--- src/rtl/uart_matrix_input_if.sv ---
// uart_matrix_input_if: session handshake and storage write bus between the
// session FSM (master) and the UART matrix input block (slave).
interface uart_matrix_input_if;
    logic        w_start_in;
    logic        w_in_done;
    logic        w_in_busy;
    logic        w_in_err;
    logic        w_wr_en;
    logic [7:0]  w_wr_addr;
    logic [31:0] w_wr_data;
    logic [7:0]  w_elem_count;

    modport master (
        output w_start_in,
        input  w_in_done, w_in_busy, w_in_err,
        input  w_wr_en, w_wr_addr, w_wr_data, w_elem_count
    );

    modport slave (
        input  w_start_in,
        output w_in_done, w_in_busy, w_in_err,
        output w_wr_en, w_wr_addr, w_wr_data, w_elem_count
    );
endinterface

--- src/rtl/uart_matrix_input.sv ---
// uart_matrix_input: 8N1 UART receiver feeding an ASCII decimal token parser.
// Each delimited number is written to element storage as one 32-bit word.
// Optional feature macro RANGE_CHECK_EN: values above MAX_VAL are rejected
// (error flag set, no write) instead of being stored.
module uart_matrix_input #(
    parameter int CLK_FREQ  = 100_000_000,
    parameter int BAUD_RATE = 115200,
    parameter int MAX_ELEMS = 25,
    parameter int MAX_VAL   = 9
) (
    input  logic               clk,
    input  logic               rst_n,
    input  logic               uart_rx_pin,
    uart_matrix_input_if.slave bus
);

    localparam int BIT_CYC = CLK_FREQ / BAUD_RATE;
    localparam int CW      = $clog2(BIT_CYC + 1);
    localparam logic [CW-1:0] FULL_LAST  = CW'(BIT_CYC - 1);
    localparam logic [CW-1:0] HALF_LAST  = CW'(BIT_CYC / 2 - 1);
    localparam logic [7:0]    MAX_ELEMS_W = 8'(MAX_ELEMS);
`ifdef RANGE_CHECK_EN
    localparam logic [15:0]   MAX_VAL_W   = 16'(MAX_VAL);
`endif

    typedef enum logic [1:0] {RX_IDLE, RX_START, RX_DATA, RX_STOP} rx_state_e;
    typedef enum logic [1:0] {S_IDLE, S_COLLECT, S_WRITE, S_DONE} state_e;

    // ---------------- receiver ----------------
    logic            rx_meta_q, rx_sync_q, rx_prev_q;
    rx_state_e       rx_state_q, rx_state_d;
    logic [CW-1:0]   cyc_q, cyc_d;
    logic [2:0]      bit_q, bit_d;
    logic [7:0]      shift_q, shift_d;
    logic            byte_vld_q, byte_vld_d;
    logic            frame_err_q, frame_err_d;

    // Two-flop synchroniser plus previous-sample register for edge detection;
    // all reset high so a reset never looks like a falling edge.
    always_ff @(posedge clk or negedge rst_n) begin
        if (!rst_n) begin
            rx_meta_q <= 1'b1;
            rx_sync_q <= 1'b1;
            rx_prev_q <= 1'b1;
        end else begin
            rx_meta_q <= uart_rx_pin;
            rx_sync_q <= rx_meta_q;
            rx_prev_q <= rx_sync_q;
        end
    end

    // Receiver state register.
    always_ff @(posedge clk or negedge rst_n) begin
        if (!rst_n) begin
            rx_state_q  <= RX_IDLE;
            cyc_q       <= '0;
            bit_q       <= '0;
            shift_q     <= '0;
            byte_vld_q  <= 1'b0;
            frame_err_q <= 1'b0;
        end else begin
            rx_state_q  <= rx_state_d;
            cyc_q       <= cyc_d;
            bit_q       <= bit_d;
            shift_q     <= shift_d;
            byte_vld_q  <= byte_vld_d;
            frame_err_q <= frame_err_d;
        end
    end

    // Receiver next state: mid-bit sampling, glitch reject on the start bit.
    always_comb begin
        rx_state_d  = rx_state_q;
        cyc_d       = cyc_q + 1'b1;
        bit_d       = bit_q;
        shift_d     = shift_q;
        byte_vld_d  = 1'b0;
        frame_err_d = 1'b0;
        case (rx_state_q)
            RX_IDLE: begin
                cyc_d = '0;
                if (rx_prev_q && !rx_sync_q) rx_state_d = RX_START;
            end
            RX_START: begin
                if (cyc_q == HALF_LAST) begin
                    cyc_d = '0;
                    bit_d = '0;
                    rx_state_d = rx_sync_q ? RX_IDLE : RX_DATA;
                end
            end
            RX_DATA: begin
                if (cyc_q == FULL_LAST) begin
                    cyc_d   = '0;
                    shift_d = {rx_sync_q, shift_q[7:1]};
                    bit_d   = bit_q + 3'd1;
                    if (bit_q == 3'd7) rx_state_d = RX_STOP;
                end
            end
            RX_STOP: begin
                if (cyc_q == FULL_LAST) begin
                    cyc_d       = '0;
                    rx_state_d  = RX_IDLE;
                    byte_vld_d  = rx_sync_q;
                    frame_err_d = !rx_sync_q;
                end
            end
            default: rx_state_d = RX_IDLE;
        endcase
    end

    // ---------------- parser ----------------
    state_e      state_q, state_d;
    logic [15:0] acc_q, acc_d;
    logic        seen_q, seen_d;
    logic        eol_q, eol_d;
    logic        discard_q, discard_d;
    logic [7:0]  count_q, count_d;
    logic        err_q, err_d;
    logic        wr_en_q, wr_en_d;
    logic [7:0]  wr_addr_q, wr_addr_d;
    logic [31:0] wr_data_q, wr_data_d;

    logic        is_digit;
    logic [19:0] acc_ext;

    assign is_digit = (shift_q >= 8'h30) && (shift_q <= 8'h39);
    assign acc_ext  = 20'(acc_q) * 20'd10 + 20'(shift_q[3:0]);

    // Parser state register; write strobe is registered to give the
    // two-clock delimiter-to-write latency.
    always_ff @(posedge clk or negedge rst_n) begin
        if (!rst_n) begin
            state_q   <= S_IDLE;
            acc_q     <= '0;
            seen_q    <= 1'b0;
            eol_q     <= 1'b0;
            discard_q <= 1'b0;
            count_q   <= '0;
            err_q     <= 1'b0;
            wr_en_q   <= 1'b0;
            wr_addr_q <= '0;
            wr_data_q <= '0;
        end else begin
            state_q   <= state_d;
            acc_q     <= acc_d;
            seen_q    <= seen_d;
            eol_q     <= eol_d;
            discard_q <= discard_d;
            count_q   <= count_d;
            err_q     <= err_d;
            wr_en_q   <= wr_en_d;
            wr_addr_q <= wr_addr_d;
            wr_data_q <= wr_data_d;
        end
    end

    // Parser next state: tokenise digits, write on delimiters, stop on LF/cap.
    always_comb begin
        state_d   = state_q;
        acc_d     = acc_q;
        seen_d    = seen_q;
        eol_d     = eol_q;
        discard_d = discard_q;
        count_d   = count_q;
        err_d     = err_q;
        wr_en_d   = 1'b0;
        wr_addr_d = wr_addr_q;
        wr_data_d = wr_data_q;

        // A framing error flags the running session; the byte itself is lost.
        if (frame_err_q && state_q != S_IDLE) err_d = 1'b1;

        case (state_q)
            S_IDLE: begin
                if (bus.w_start_in) begin
                    acc_d     = '0;
                    seen_d    = 1'b0;
                    eol_d     = 1'b0;
                    discard_d = 1'b0;
                    count_d   = '0;
                    err_d     = 1'b0;
                    state_d   = S_COLLECT;
                end
            end
            S_COLLECT: begin
                if (byte_vld_q) begin
                    if (is_digit) begin
                        // Digits after an illegal character belong to the
                        // discarded token and are skipped up to the delimiter.
                        if (!discard_q) begin
                            acc_d  = (acc_ext > 20'h0FFFF) ? 16'hFFFF : acc_ext[15:0];
                            seen_d = 1'b1;
                        end
                    end else if (shift_q == 8'h20 || shift_q == 8'h0D) begin
                        discard_d = 1'b0;
                        if (seen_q) state_d = S_WRITE;
                    end else if (shift_q == 8'h0A) begin
                        discard_d = 1'b0;
                        if (seen_q) begin
                            eol_d   = 1'b1;
                            state_d = S_WRITE;
                        end else begin
                            state_d = S_DONE;
                        end
                    end else begin
                        err_d     = 1'b1;
                        acc_d     = '0;
                        seen_d    = 1'b0;
                        discard_d = 1'b1;
                    end
                end
            end
            S_WRITE: begin
`ifdef RANGE_CHECK_EN
                if (acc_q > MAX_VAL_W) begin
                    err_d = 1'b1;
                end else begin
                    wr_en_d   = 1'b1;
                    wr_addr_d = count_q;
                    wr_data_d = {16'h0, acc_q};
                    count_d   = count_q + 8'd1;
                end
`else
                wr_en_d   = 1'b1;
                wr_addr_d = count_q;
                wr_data_d = {16'h0, acc_q};
                count_d   = count_q + 8'd1;
`endif
                acc_d  = '0;
                seen_d = 1'b0;
                if (eol_q || (count_q + 8'd1) == MAX_ELEMS_W) state_d = S_DONE;
                else                                          state_d = S_COLLECT;
            end
            S_DONE: begin
                if (!bus.w_start_in) state_d = S_IDLE;
            end
            default: state_d = S_IDLE;
        endcase
    end

    assign bus.w_in_done    = (state_q == S_DONE);
    assign bus.w_in_busy    = (state_q != S_IDLE);
    assign bus.w_in_err     = err_q;
    assign bus.w_wr_en      = wr_en_q;
    assign bus.w_wr_addr    = wr_addr_q;
    assign bus.w_wr_data    = wr_data_q;
    assign bus.w_elem_count = count_q;

endmodule

--- src/flat_wrapper.sv ---
// flat-port wrapper written by rule: the top's interface ports become plain ports
module uart_matrix_input_flat 
#(
    parameter int CLK_FREQ  = 100_000_000,
    parameter int BAUD_RATE = 115200,
    parameter int MAX_ELEMS = 25,
    parameter int MAX_VAL   = 9
)
  (clk, rst_n, uart_rx_pin, bus_w_start_in, bus_w_in_done, bus_w_in_busy, bus_w_in_err, bus_w_wr_en, bus_w_wr_addr, bus_w_wr_data, bus_w_elem_count);
  uart_matrix_input_if bus_i ();
  input  logic clk;
  input  logic rst_n;
  input  logic uart_rx_pin;
  input wire logic [$bits(bus_i.w_start_in)-1:0] bus_w_start_in;
  output wire logic [$bits(bus_i.w_in_done)-1:0] bus_w_in_done;
  output wire logic [$bits(bus_i.w_in_busy)-1:0] bus_w_in_busy;
  output wire logic [$bits(bus_i.w_in_err)-1:0] bus_w_in_err;
  output wire logic [$bits(bus_i.w_wr_en)-1:0] bus_w_wr_en;
  output wire logic [$bits(bus_i.w_wr_addr)-1:0] bus_w_wr_addr;
  output wire logic [$bits(bus_i.w_wr_data)-1:0] bus_w_wr_data;
  output wire logic [$bits(bus_i.w_elem_count)-1:0] bus_w_elem_count;
  assign bus_i.w_start_in = bus_w_start_in;
  assign bus_w_in_done = bus_i.w_in_done;
  assign bus_w_in_busy = bus_i.w_in_busy;
  assign bus_w_in_err = bus_i.w_in_err;
  assign bus_w_wr_en = bus_i.w_wr_en;
  assign bus_w_wr_addr = bus_i.w_wr_addr;
  assign bus_w_wr_data = bus_i.w_wr_data;
  assign bus_w_elem_count = bus_i.w_elem_count;
  uart_matrix_input #(.CLK_FREQ(CLK_FREQ), .BAUD_RATE(BAUD_RATE), .MAX_ELEMS(MAX_ELEMS), .MAX_VAL(MAX_VAL)) u_core (.clk(clk), .rst_n(rst_n), .uart_rx_pin(uart_rx_pin), .bus(bus_i));
endmodule
--- config.mk ---
export PLATFORM = asap7
export DESIGN_NAME = uart_matrix_input_flat
export DESIGN_NICKNAME = d
export VERILOG_FILES = /design/src/rtl/uart_matrix_input_if.sv /design/src/rtl/uart_matrix_input.sv /design/src/flat_wrapper.sv
export SDC_FILE = /design/constraint.sdc
export NUM_CORES = 1
export LEC_CHECK = 0
export BUFFER_PORTS_ARGS = -buffer_cell BUFx2_ASAP7_75t_R
export CAP_MARGIN = 30
export CELL_PAD_IN_SITES_DETAIL_PLACEMENT = 1
export CELL_PAD_IN_SITES_GLOBAL_PLACEMENT = 2
export CORE_ASPECT_RATIO = 1.5
export CORE_UTILIZATION = 37
export CORNER = BC
export CTS_CLUSTER_DIAMETER = 25
export DETAILED_ROUTE_END_ITERATION = 16
export PLACE_DENSITY = 0.76
export SYNTH_ARGS = -nofsm -noshare
export SYNTH_HDL_FRONTEND = slang
export SYNTH_SLANG_ARGS = --single-unit
--- constraint.sdc ---
# times in ps, capacitances in fF
create_clock -name clk -period 350 [get_ports clk]
set_input_delay 52.5 -clock clk [delete_from_list [all_inputs] [get_ports clk]]
set_output_delay 52.5 -clock clk [all_outputs]
set_load 5 [all_outputs]
* After elaboration in Yosys (flattened, before gate mapping) *
Index checks and enable logic that the tools add are counted.

operators by class
  eq/ne operators = 30
  multiplexer cells = 63
  reduce and logical (&&, ||, !) cells = 22
  $add $sub $neg = 4
  $mul = 1
  magnitude comparators = 3

operators with widths
  cell                   count
  $mux 16                7
  $pmux 16 s3            1
  $pmux 10 s3            1
  $mux 2                 14
  $mux 1                 27
  $add 20x4->20          1
  $gt 20x16->1 const B   1
  $mux 10                2
  $mul 16x3->19 const B  1
  $eq 8x4->1 const B     2
  $ne 2x1->1 const B     8
  $pmux 2 s4             2
  $pmux 8 s2             1
  $reduce_and 6->1       2
  $add 10x1->10 const B  1
  $eq 10x10->1 const B   1
  $eq 10x9->1 const B    1
  $ne 3x2->1 const B     3
  $add 8x1->8 const B    1
  $eq 2x2->1 const B     4
  $eq 8x5->1 const B     1
  $eq 8x6->1 const B     1
  $ge 8x6->1 const B     1
  $le 8x6->1 const B     1
  23 further kinds       38

storage, ports and cells
  register bits after elaboration = 83
  output and inout bits = 52

* Logic depth before layout (Yosys ltp) *
Gate-level depths: netlist of run 1.

  word-level depth = 8
  mapped depth = 14

* Worst setup path before layout of run 1 *
Ideal clock, no wire load.

  path type = flip-flop to flip-flop
  start = register u_core.acc_q[1]
  end = register u_core.acc_q[9]
  data required time = 335.1 ps
  arrival = 354.8 ps
  slack = -19.6 ps
  cell stages (with the launch flop) = 15
  path buffers = 2
  cells stage by stage = DFFASRHQNx1 -> BUFx2 -> INVx1 -> FAx1 -> XNOR2x2 -> XNOR2x2 -> OR3x1 -> OR2x2 -> NOR2x1 -> OA211x2 -> AND4x2 -> AND4x1 -> OA31x2 -> BUFx6f -> AO221x2

between the ends
  longest elaborated chain between the ends = 8

RTL lines
  what                    RTL line                  source
  from (decl)             uart_matrix_input.sv:113  logic [15:0] acc_q, acc_d;
  from (signal assigned)  uart_matrix_input.sv:134  acc_q <= '0;
  from (signal assigned)  uart_matrix_input.sv:145  acc_q <= acc_d;
  $mul 16x3->19 *         uart_matrix_input.sv:127  assign acc_ext = 20'(acc_q) * 20'd10 + 20'(shift_q[3:0]);
  $add 20x4->20 *         uart_matrix_input.sv:127
  $gt 20x16->1            uart_matrix_input.sv:191  acc_d = (acc_ext > 20'h0FFFF) ? 16'hFFFF : acc_ext[15:0];
  $mux 16 *               uart_matrix_input.sv:191
  $mux 16 *               uart_matrix_input.sv:190  if (!discard_q) begin
  $mux 16 *               uart_matrix_input.sv:187  if (is_digit) begin
  $mux 16 *               uart_matrix_input.sv:186  if (byte_vld_q) begin
  $pmux 16 s3 *           uart_matrix_input.sv:173  case (state_q)

Every way passes the cells marked *; elsewhere a longest branch is shown, timed or not. The select of a mux whose other input is x is not followed.
A chain may end at the register's enable or synchronous reset.

* Final worst setup path of run 1 *
  start = register u_core.acc_q[0]
  end = register u_core.acc_q[4]

The elaborated chain is that of the path after synthesis.

==> qor.yml, run 1 <==
yosys:
  ys_types: 38
  avgSynthCellArea_um2: 0.1325
  syn-cell-area_um2: 83.18
  syn_inst: 628
  synth_warnings: 1
  synth-seq-cells: 83
  synth_seq_area_share_pct: 37.83
layout:
  fill_cells: 1454
  syn_to_final_growth_pct: 14.43
  final-seq-area_um2: 31.46
  drive_gt1_share_pct: 29.25
  fin_nets: 762
  multi_input_comb_area_um2: 44.02
  antennaDiodeCount: 0
die:
  die_area_um2: 290.0
  fp-row-count: 67
  initial_core_util_pct: 37.68
  io_pins: 56
  core_um2: 220.8
  die_y_um: 20.36
  die_w_um: 14.24
power_and_ir_drop:
  p_leak_nw: 51.75
  power_mw: 1.156
  power_density_nw_per_um2: 12140
  vdd_drop_max_mv: 3.312
detailed_routing:
  ant_nets: 0
  top_layer: "M5"
  routed_wirelength_um: 1839
  dr_wl_m3_um: 1076
  wl_m4_um: 79
  first_pass_iters: 4
  drc_errors: 0
  vias_per_cell: 6.572
  wl_m2_um: 624
  dr.first_iter.drc_count: 101
  vias: 5869
  wl_per_cell_um: 2.059
critical_path:
  slowest_delay_ps: 52
  cp-end-kind: "flip-flop"
  cp-start-kind: "flip-flop"
  arrival_ps: 376
  path_cells: "BUFx3 > BUFx3 > XNOR2x1 > MAJx2 > OR3x1 > OR2x2 > NOR2x2 > OA211x2 > AND4x2 > AND4x1 > OA31x2 > AO221x1"
  worstPathRequired_ps: 385
  cp_slowest_cell: "DFFASRHQNx1"
  setup.worst_path.class: "reg -> reg"
  crit_fanout: 8
  crit_path_frequent_cell: "BUFx3"
run_status:
  outcome: "finished clean"
placement:
  hpwl_um: 1396
  port_buffers: 39
  routabilityCongestion: 0.5405
grt:
  grt_usage_pct: 7.948
  grt_pass1_vias: 5855
  overflow: 0
  grt_pass1_wl_um: 2891
  grt_start_max_net_pins: 48
timing:
  period_share_pct: 97.23
  min_period_ps: 340.3
  slew_headroom_pct: 46.60
  maxSlewViolCount: 0
  hold_viol: 0
  fmax_mhz: 2939
  finalSetupTns_ps: 0
  tightest_slew_ps: 170.9
  skew_ps: 3.554
  finalSetupViolCount: 0
clocking:
  cts-root-buf: "BUFx4"
  clockBufferDepth: 2
  cts_max_level: 3
  clock_latency_ps: 50
  cts.sinks: 83
  numCtsBuffers: 9
  cts_resized: 0
  tritoncts: "built"
  clk_pin_slew_ps: 18
job:
  maxCapViolations: 0
min_path:
  worstHoldPathType: "in -> reg"
-- worst paths after layout --
| check | start | endpoint | slack [ps] | depth (start not counted) |
|---|---|---|---|---|
| worst max-delay path | u_core.acc_q[0] | u_core.acc_q[4] | 10 | 12 |
| worst min-delay path | uart_rx_pin | u_core.rx_meta_q | 13 | 2 |
| worst max register to register | u_core.acc_q[0] | u_core.acc_q[4] | 10 | 12 |
| worst min register to register | u_core.rx_meta_q | u_core.rx_sync_q | 30 | 1 |
| max in group asynchronous | rst_n | u_core.bus.w_wr_data[2] | 241 | 2 |
| min in group asynchronous | rst_n | u_core.bus.w_wr_addr[7] | 28 | 1 |
-- routing by layer --
metal / GRT usage, % / vias to the layer above
M2: 14.96 / 3365
M7: 0 / -
M5: 2.256 / 0
M3: 19.19 / 192
M4: 1.595 / 58
M1: - / 2254
M6: 0 / 0
-- synthesized netlist by cell type --
cell         count  area [µm²]
OA211x2          7      0.8165
OR4x1            8      0.8165
AO221x2          9       1.443
OAI22x1          3      0.4374
NAND3x1          3      0.4811
AND3x1          34       2.974
MAJx2            5      0.6561
DFFASRHQNx1     83       31.46
AO221x1          7       1.021
TIELOx1          1     0.04374
AND5x1           2      0.2333
AOI21x1         14       1.633
OAI21x1         14       1.633
OR2x2           14       1.225
OA31x2           2      0.4374
FAx1             3      0.6124
AND2x2          16       1.400
AO22x1           3      0.3937
AND4x2           1      0.1166
AO21x1          41       3.587
BUFx3            2      0.1750
OA21x2          39       3.980
OR3x1           44       3.849
AND4x1          15       1.531
XNOR2x2         27       4.330
NAND2x1         32       2.799
BUFx2           43       3.135
INVx1           90       3.937
BUFx6f           4      0.5832
INVx2            2      0.1166
AO32x1          10       1.166
XOR2x2          13       2.085
XNOR2x1          4      0.6998
TIEHIx1          1     0.04374
NOR2x1          27       2.362
AOI221x1         1      0.2041
AOI211x1         3      0.5249
AO31x2           1      0.2333
-- layout by cell type (no fill, tap or decap), types with 4 or more instances in the layout --
cell type | netlist | layout
AND2x2 | 16 | 16
AND3x1 | 34 | 34
AND4x1 | 15 | 15
AO21x1 | 41 | 41
AO221x1 | 7 | 7
AO221x2 | 9 | 9
AO32x1 | 10 | 10
AOI21x1 | 14 | 14
BUFx2 | 43 | 42
BUFx3 | 2 | 24
BUFx4 | 0 | 9
DFFASRHQNx1 | 83 | 83
INVx1 | 90 | 89
MAJx2 | 5 | 5
NAND2x1 | 32 | 32
NOR2x1 | 27 | 25
OA211x2 | 7 | 7
OA21x2 | 39 | 39
OAI21x1 | 14 | 14
OR2x2 | 14 | 14
OR3x1 | 44 | 44
OR4x1 | 8 | 8
TIEHIx1 | 1 | 83
TIELOx1 | 1 | 16
XNOR2x1 | 4 | 4
XNOR2x2 | 27 | 27
XOR2x2 | 13 | 13
-- through the flow --
step / std cells / cell area (µm²) / setup WS [ps] / hold slack, ps / util (%)
global route: 893 / 95.18 / -0.03539 / 9.925 / 43.11
global placement: 875 / 92.86 / 6.171 / 31.75 / 42.06
CTS: 891 / 94.87 / 2.223 / 11.46 / 42.97
floorplan: 725 / 87.63 / -3.719 / 26.71 / -
finish: 893 / 95.18 / 9.696 / 13.28 / 43.11
detailed placement: 875 / 92.86 / 4.152 / 32.49 / 42.06
-- cells by family after synthesis --
logic type	share of synthesized area (%)
adder cells (fa/ha/maj)	1.525
XOR/XNOR	8.554
other	0.1052
flip-flops	37.83
buffers and inverters	9.553
AND/OR/NAND/NOR	21.38
AO/OA/AOI/OAI	21.05
-- critical path, delay by kind of cell, from the launching register on --
family | cells | cell delay, ps
buffers and inverters | 2 | 39
adder cells (fa/ha/maj) | 1 | 24
flip-flops | 1 | 52
AND/OR/NAND/NOR | 5 | 114
AO/OA/AOI/OAI | 3 | 75
XOR/XNOR | 1 | 19
-- power by group --
part	switching, mW	leakage [nW]	internal (mW)
Combinational	0.312	41.3	0.185
Clock	0.123	1.61	0.139
Sequential	0.0409	8.83	0.355
Total	0.476	51.8	0.679
-- what timing repair did --
action / CTS / global route
hold endpoints to repair: 1 / 0
setup buffers: 0 / 1
hold buffers: 1 / 0
setup endpoints to repair: 0 / 15
-- flip-flops by register name, indices dropped and copies added, names as in the netlist, 2 cells and up --
register,flops
u_core.acc_q,16
u_core.bus.w_wr_data,16
u_core.cyc_q,10
u_core.bus.w_elem_count,8
u_core.bus.w_wr_addr,8
u_core.shift_q,8
u_core.bit_q,3
u_core.rx_state_q,2
u_core.state_q,2
-- layout make-up --
class	instances	share of cell area [%]
clock buffers	15	2.037
inverters	92	4.274
multi-input cells	403	46.25
flip-flops and latches	83	33.06
well taps	134	4.105
tie cells	99	4.550
repair buffers	67	5.729
Power figures use the tool's default switching activity.
==> run 2, diff against run 1 <==
--- a/config.mk
+++ b/config.mk
@@ -7,14 +7,12 @@
 export LEC_CHECK = 0
 export BUFFER_PORTS_ARGS = -buffer_cell BUFx2_ASAP7_75t_R
 export CAP_MARGIN = 30
-export CELL_PAD_IN_SITES_DETAIL_PLACEMENT = 1
-export CELL_PAD_IN_SITES_GLOBAL_PLACEMENT = 2
 export CORE_ASPECT_RATIO = 1.5
-export CORE_UTILIZATION = 37
+export CORE_UTILIZATION = 45
 export CORNER = BC
 export CTS_CLUSTER_DIAMETER = 25
 export DETAILED_ROUTE_END_ITERATION = 16
-export PLACE_DENSITY = 0.76
+export PLACE_DENSITY = 0.64
 export SYNTH_ARGS = -nofsm -noshare
 export SYNTH_HDL_FRONTEND = slang
 export SYNTH_SLANG_ARGS = --single-unit
==> run 2 against run 1 <==
Against the previous run:
- via count is 1.4% higher
- worst setup slack lost 2.7 ps
- first-iteration DRC count rose by 34%
- combinational power increased by 0.8%
- die area fell by 16%
- hold slack lost 1.2 ps
- register-to-register slack lost 3 ps
- sequential cell count stayed put
- non-clock buffer count rose by 2
- critical path type unchanged
- largest cell class unchanged
==> qor.yml, run 2 (synthesized netlist as in run 1, its figures left out) <==
timing:
  rsz0062_at_grt: "false"
  maxSlewViolCount: 0  # unchanged
  slew_headroom_pct: 57.92  # +11 points
  min_period_ps: 343.0  # +2.695 ps
  hold_viol: 0  # unchanged
  tightest_slew_ps: 134.7  # -36.21 ps
  skew_ps: 3.719  # +0.1654 ps
  period_share_pct: 98.00  # +0.77 points
  fmax_mhz: 2915  # -0.79%
  finalSetupViolCount: 0  # unchanged
layout:
  antennaDiodeCount: 0  # unchanged
  fin_nets: 764  # +0.26%
  final_common_cell: "INVx1"
  drive_gt1_share_pct: 29.53  # +0.28 points
  layout_common_cells: "INVx1, DFFASRHQNx1, TIEHIx1"
  syn_to_final_growth_pct: 13.97
  finalInstanceArea_um2: 94.80  # -0.40%
clocking:
  clk_pin_slew_ps: 20  # +2 ps
  numCtsBuffers: 9  # unchanged
  tritoncts: "built"
  cts-root-buf: "BUFx4"
  cts_max_level: 3  # unchanged
  cts.sinks: 83  # unchanged
  clock_latency_ps: 49  # about the same
  clockBufferDepth: 2  # unchanged
detailed_routing:
  routed_wirelength_um: 1672  # -9.1%
  vias: 5949  # +1.4%
  drc_errors: 0  # unchanged
  first_pass_iters: 3  # -1
  ant_nets: 0  # unchanged
  wl_per_cell_um: 1.891  # -8.2%
  dr.first_iter.drc_count: 135  # +34%
  vias_per_cell: 6.730  # +2.4%
die:
  core_um2: 182.3  # -17%
  die_y_um: 18.65  # -8.4%
  io_pins: 56  # unchanged
  fp-row-count: 61  # -9.0%
  die_area_um2: 244.3  # -16%
  initial_core_util_pct: 45.62  # +7.9 points
  die_w_um: 13.10  # -8.0%
critical_path:
  cp-start-kind: "flip-flop"
  arrival_ps: 378  # +2 ps
  crit_fanout: 8  # unchanged
  setup.worst_path.class: "reg -> reg"
  worstPathRequired_ps: 385  # about the same
  cp-end-kind: "flip-flop"
min_path:
  worstHoldPathType: "in -> reg"
power_and_ir_drop:
  p_leak_nw: 51.46  # -0.56%
  p_seq_share_pct: 34.1  # -0.2 points
  p_sw_uw: 480.3  # +0.82%
  p_int_uw: 661.5  # -2.6%
  pwr-share-clk_pct: 22.0  # -0.7 points
  vdd_drop_max_mv: 9.701  # +190%
  power_mw: 1.142  # -1.2%
  swShare_pct: 42.06  # +0.85 points
  power_density_nw_per_um2: 12040  # -0.82%
  p_comb_share_pct: 43.9  # +0.9 points
job:
  maxCapViolations: 0  # unchanged
grt:
  grt_start_max_net_pins: 40  # -17%
  grt_usage_pct: 8.483  # +0.53 points
  grt_pass1_vias: 5726  # -2.2%
  overflow: 0  # unchanged
  grt_pass1_wl_um: 2691  # -6.9%
placement:
  routabilityCongestion: 0.5700  # +5.5%
  port_buffers: 39  # unchanged
  place_area_um2: 92.51  # -0.38%
  hpwl_um: 1274  # -8.7%
run_status:
  outcome: "finished clean"
-- run 2: cell types whose count changed in the layout (fill, tap and decap cells not counted), sizes merged --
cell,change
INV,+4
BUF,-1
-- run 2: through the flow --
step	hold slack [ps]	setup TNS, ps	cells	util [%]	setup slack (ps)
after CTS	9.976	0	882	51.83	5.675
final	12.03	0	884	52.00	7.001
after global routing	8.596	0	884	52.00	1.089
after detailed placement	32.01	0	865	50.74	8.550
after floorplan	26.71	-35.12	725	-	-3.719
after global placement	31.81	0	865	50.74	11.10
-- run 2: layout make-up --
| cell class | instances | area [µm²] |
|---|---|---|
| fillers | 1040 | 87.52 |
| well taps | 122 | 3.558 |
| clock inverters | 4 | 0.3499 |
| multi-input cells | 403 | 44.02 |
| inverters | 92 | 4.068 |
| repair buffers | 69 | 5.453 |
| clock buffers | 12 | 1.560 |
| flip-flops and latches | 83 | 31.46 |
| tie cells | 99 | 4.330 |
-- run 2: final timing paths --
| kind | from | end | slack (ps) | depth (start not counted) |
|---|---|---|---|---|
| min in group asynchronous | rst_n | u_core.bus.w_wr_addr[2] | 26 | 1 |
| hold reg to reg | u_core.rx_meta_q | u_core.rx_sync_q | 32 | 1 |
| setup reg to reg | u_core.acc_q[5] | u_core.acc_q[7] | 7 | 11 |
| hold / removal | uart_rx_pin | u_core.rx_meta_q | 12 | 2 |
| max in group asynchronous | rst_n | u_core.acc_q[5] | 244 | 2 |
| setup / recovery | u_core.acc_q[5] | u_core.acc_q[7] | 7 | 11 |
-- run 2: metal layers --
layer  up-vias  wire length [µm]  track usage (%)
M1        2261                 -                -
M4          52                93            1.585
M2        3363               560            17.08
M7           -                 0                0
M6           0                 0                0
M5           0                52            2.522
M3         273               965            19.69
-- run 2: power by group through the flow --
stage	Clock (mW)	Sequential [mW]	Combinational, mW
CTS	0.255	0.390	0.508
floorplan	0	0.394	0.400
global placement	0	0.397	0.504
detailed placement	0	0.398	0.506
global route	0.264	0.392	0.527
finish	0.251	0.389	0.502
-- run 2: critical path: stages, from the launching register on --
cell	delay (ps)
DFFASRHQNx1	65
BUFx3	29
AO21x1	22
OR4x1	27
AND5x1	19
OR3x1	23
OAI21x1	12
AO21x1	21
XOR2x2	27
AND4x1	29
OA31x2	30
AO221x2	20
-- run 2: timing repair --
| item | 4_1_cts | 5_1_grt |
|---|---|---|
| resized for setup | 0 | 0 |
| setup endpoints to repair | 0 | 15 |
| hold buffers | 1 | 0 |
| setup buffers | 0 | 1 |
| endpoints found under the hold margin | 1 | 0 |
==> run 3, diff against run 2 <==
--- a/config.mk
+++ b/config.mk
@@ -5,6 +5,7 @@
 export SDC_FILE = /design/constraint.sdc
 export NUM_CORES = 1
 export LEC_CHECK = 0
+export ABC_AREA = 1
 export BUFFER_PORTS_ARGS = -buffer_cell BUFx2_ASAP7_75t_R
 export CAP_MARGIN = 30
 export CORE_ASPECT_RATIO = 1.5
==> run 3 against run 2 <==
Against the previous run:
- sequential share of layout area fell by 1.0 points
- sequential power decreased by 40%
- hold slack lost 0.72 ps
- largest power group is now registers
- power shrank 50%
==> qor.yml, run 3 <==
clocking:
  clockBufferDepth: 2  # unchanged
  cts.sinks: 83  # unchanged
  numCtsBuffers: 9  # unchanged
  postCtsSetupRepairBufs: 0  # unchanged
  cts_max_level: 3  # unchanged
  tritoncts: "built"
  cts-root-buf: "BUFx4"
  clk_pin_slew_ps: 20  # about the same
  clock_latency_ps: 50  # about the same
  cts_resized: 0  # unchanged
layout:
  drive_gt1_share_pct: 21.96  # -7.6 points
  layout_common_cells: "INVx1, NOR2x1, DFFASRHQNx1, TIEHIx1, OAI21x1"
  final_common_cell: "INVx1"
  multi_input_comb_area_um2: 46.63  # +5.9%
  final-seq-area_um2: 31.46  # unchanged
  fin_nets: 817  # +6.9%
  fill_cells: 1060  # +1.9%
  syn_to_final_growth_pct: 11.47
  fin_util_pct: 50.67  # -1.3 points
  antennaDiodeCount: 0  # unchanged
  finalInstanceArea_um2: 97.74  # +3.1%
die:
  fp-row-count: 63  # +3.3%
  die_w_um: 13.40  # +2.3%
  die_y_um: 19.10  # +2.4%
  io_pins: 56  # unchanged
  core_um2: 192.9  # +5.8%
  initial_core_util_pct: 45.46  # -0.16 points
  die_area_um2: 255.8  # +4.7%
critical_path:
  cp-end-kind: "flip-flop"
  cp_slowest_cell: "FAx1"
  slowest_delay_ps: 53  # -13 ps
  crit_fanout: 12  # +4
  setup.worst_path.class: "reg -> reg"
  cp-start-kind: "flip-flop"
  arrival_ps: 366  # -12 ps
  critPathBufInv: 2  # +1
  cp_top_family: "compound AO/OA/AOI/OAI gates"
  path_cells: "INVx1 > FAx1 > AOI21x1 > OA21x2 > NAND2x1 > AOI21x1 > OAI21x1 > NOR2x2 > NAND2x2 > NOR2x2 > NAND2x2 > OAI21x1 > BUFx6f > OAI21x1 > NAND2x2"
  worstPathRequired_ps: 386  # about the same
timing:
  min_period_ps: 329.8  # -13.17 ps
  finalSetupTns_ps: 0  # unchanged
  tightest_slew_ps: 141.2  # +6.578 ps
  slew_headroom_pct: 55.86  # -2.1 points
  finalSetupViolCount: 0  # unchanged
  rsz0062_at_grt: "false"
  fmax_mhz: 3032  # +4.0%
  period_share_pct: 94.24  # -3.8 points
  hold_viol: 0  # unchanged
  skew_ps: 3.707  # -0.01221 ps
  maxSlewViolCount: 0  # unchanged
placement:
  routabilityCongestion: 0.5273  # -7.5%
  place_area_um2: 96.10  # +3.9%
  port_buffers: 39  # unchanged
  hpwl_um: 1203  # -5.6%
run_status:
  outcome: "finished clean"
grt:
  overflow: 0  # unchanged
  grt_start_max_net_pins: 53  # +33%
  grt_pass1_wl_um: 2549  # -5.3%
  grt_pass1_vias: 5579  # -2.6%
  grt_usage_pct: 7.738  # -0.74 points
yosys:
  yosysMostFrequentCell: "INVx1"
  ys_types: 36  # -5.3%
  synthArstFlopShare_pct: 100.0  # unchanged
  synth_seq_area_share_pct: 35.88  # -1.9 points
  yosysTopAreaCell: "DFFASRHQNx1"
  yosys.area.top_type_share_pct: 35.88  # -1.9 points
  synth.area.top_cells: "DFFASRHQNx1, NOR2x1, OAI21x1, XOR2x2, INVx1"
  yosys-top-cells-count: "INVx1, NOR2x1, DFFASRHQNx1, OAI21x1, NAND2x1"
  synth-seq-cells: 83  # unchanged
  synth-main-ff-cell: "DFFASRHQNx1"
  avgSynthCellArea_um2: 0.1274  # -3.8%
  syn-cell-area_um2: 87.68  # +5.4%
  synth_warnings: 1  # unchanged
  syn_inst: 688  # +9.6%
power_and_ir_drop:
  p_leak_nw: 51.73  # +0.52%
  vdd_drop_max_mv: 1.931  # -80%
  power_density_nw_per_um2: 5816  # -52%
detailed_routing:
  routed_wirelength_um: 1528  # -8.6%
  wl_per_cell_um: 1.624  # -14%
  drc_errors: 0  # unchanged
  first_pass_iters: 4  # +1
  ant_nets: 0  # unchanged
  vias_per_cell: 5.933  # -12%
  vias: 5583  # -6.2%
  dr.first_iter.drc_count: 100  # -26%
min_path:
  worstHoldPathType: "in -> reg"
job:
  maxCapViolations: 0  # unchanged
run 3: changes by cell type in the layout (fill, tap and decap cells not counted), sizes merged, moves of 32 or more:
cell and change:
INV +48, NAND2 +38, NOR2 +66, OAI21 +43, OR3 -44, XOR2 +32
run 3: layer usage:
layer | routed length, µm | GRT usage, % | vias up
M7 | 0 | 0 | -
M6 | 0 | 0 | 0
M5 | 53 | 2.665 | 0
M4 | 68 | 1.500 | 57
M3 | 880 | 18.14 | 179
M2 | 525 | 14.92 | 3096
M1 | - | - | 2251
run 3: layout make-up:
class,count,area share [%]
tap,126,3.759
multi-input combinational,428,47.70
inverter,138,6.280
timing repair buffer,51,4.027
tie,99,4.430
clock inverter,6,0.4922
clock buffer,10,1.119
sequential,83,32.19
run 3: final timing paths:
check | depth (start not counted) | slack [ps] | end | start
worst max-delay path | 15 | 20 | u_core.acc_q[6] | u_core.acc_q[1]
worst min-delay path | 2 | 11 | u_core.rx_meta_q | uart_rx_pin
worst max register to register | 15 | 20 | u_core.acc_q[6] | u_core.acc_q[1]
worst min register to register | 1 | 33 | u_core.rx_sync_q | u_core.rx_meta_q
max in group asynchronous | 2 | 239 | u_core.rx_sync_q | rst_n
min in group asynchronous | 1 | 15 | u_core.acc_q[11] | rst_n
run 3: logic make-up after synthesis:
logic type | synth area share [%]
DFF | 35.88
adders and majority gates | 0.9977
and+or+nand+nor | 24.44
AOI/OAI and AO/OA | 17.97
buffers and inverters | 10.84
other | 0.09977
xor gates and xnor gates | 9.761
run 3: what timing repair did:
item,CTS,global route
hold buffers,1,0
hold endpoints to repair,1,0
endpoints found under the setup margin,0,0
run 3: worst reg2reg max path, stage delays in order (launching register included):
cell,delay [ps]
DFFASRHQNx1,51
INVx1,19
FAx1,53
AOI21x1,16
OA21x2,20
NAND2x1,10
AOI21x1,16
OAI21x1,17
NOR2x2,13
NAND2x2,12
NOR2x2,14
NAND2x2,8
OAI21x1,20
BUFx6f,23
OAI21x1,16
NAND2x2,10
run 3: power breakdown:
part           internal, mW  leakage, nW  switching [mW]
sequential            0.221         8.41          0.0111
clock                0.0843         1.18           0.134
combinational        0.0440         42.1          0.0744
run 3: metrics by stage:
stage | std cells | hold WS [ps] | power (mW) | setup slack, ps
after global placement | 924 | 33.05 | 0.3538 | 28.15
after detailed placement | 924 | 33.00 | 0.3558 | 24.43
after CTS | 941 | 9.275 | 0.5732 | 21.50
after floorplan | 785 | 26.71 | 0.3408 | 23.69
after global routing | 941 | 8.488 | 0.5901 | 4.881
final | 941 | 11.30 | 0.5684 | 20.17
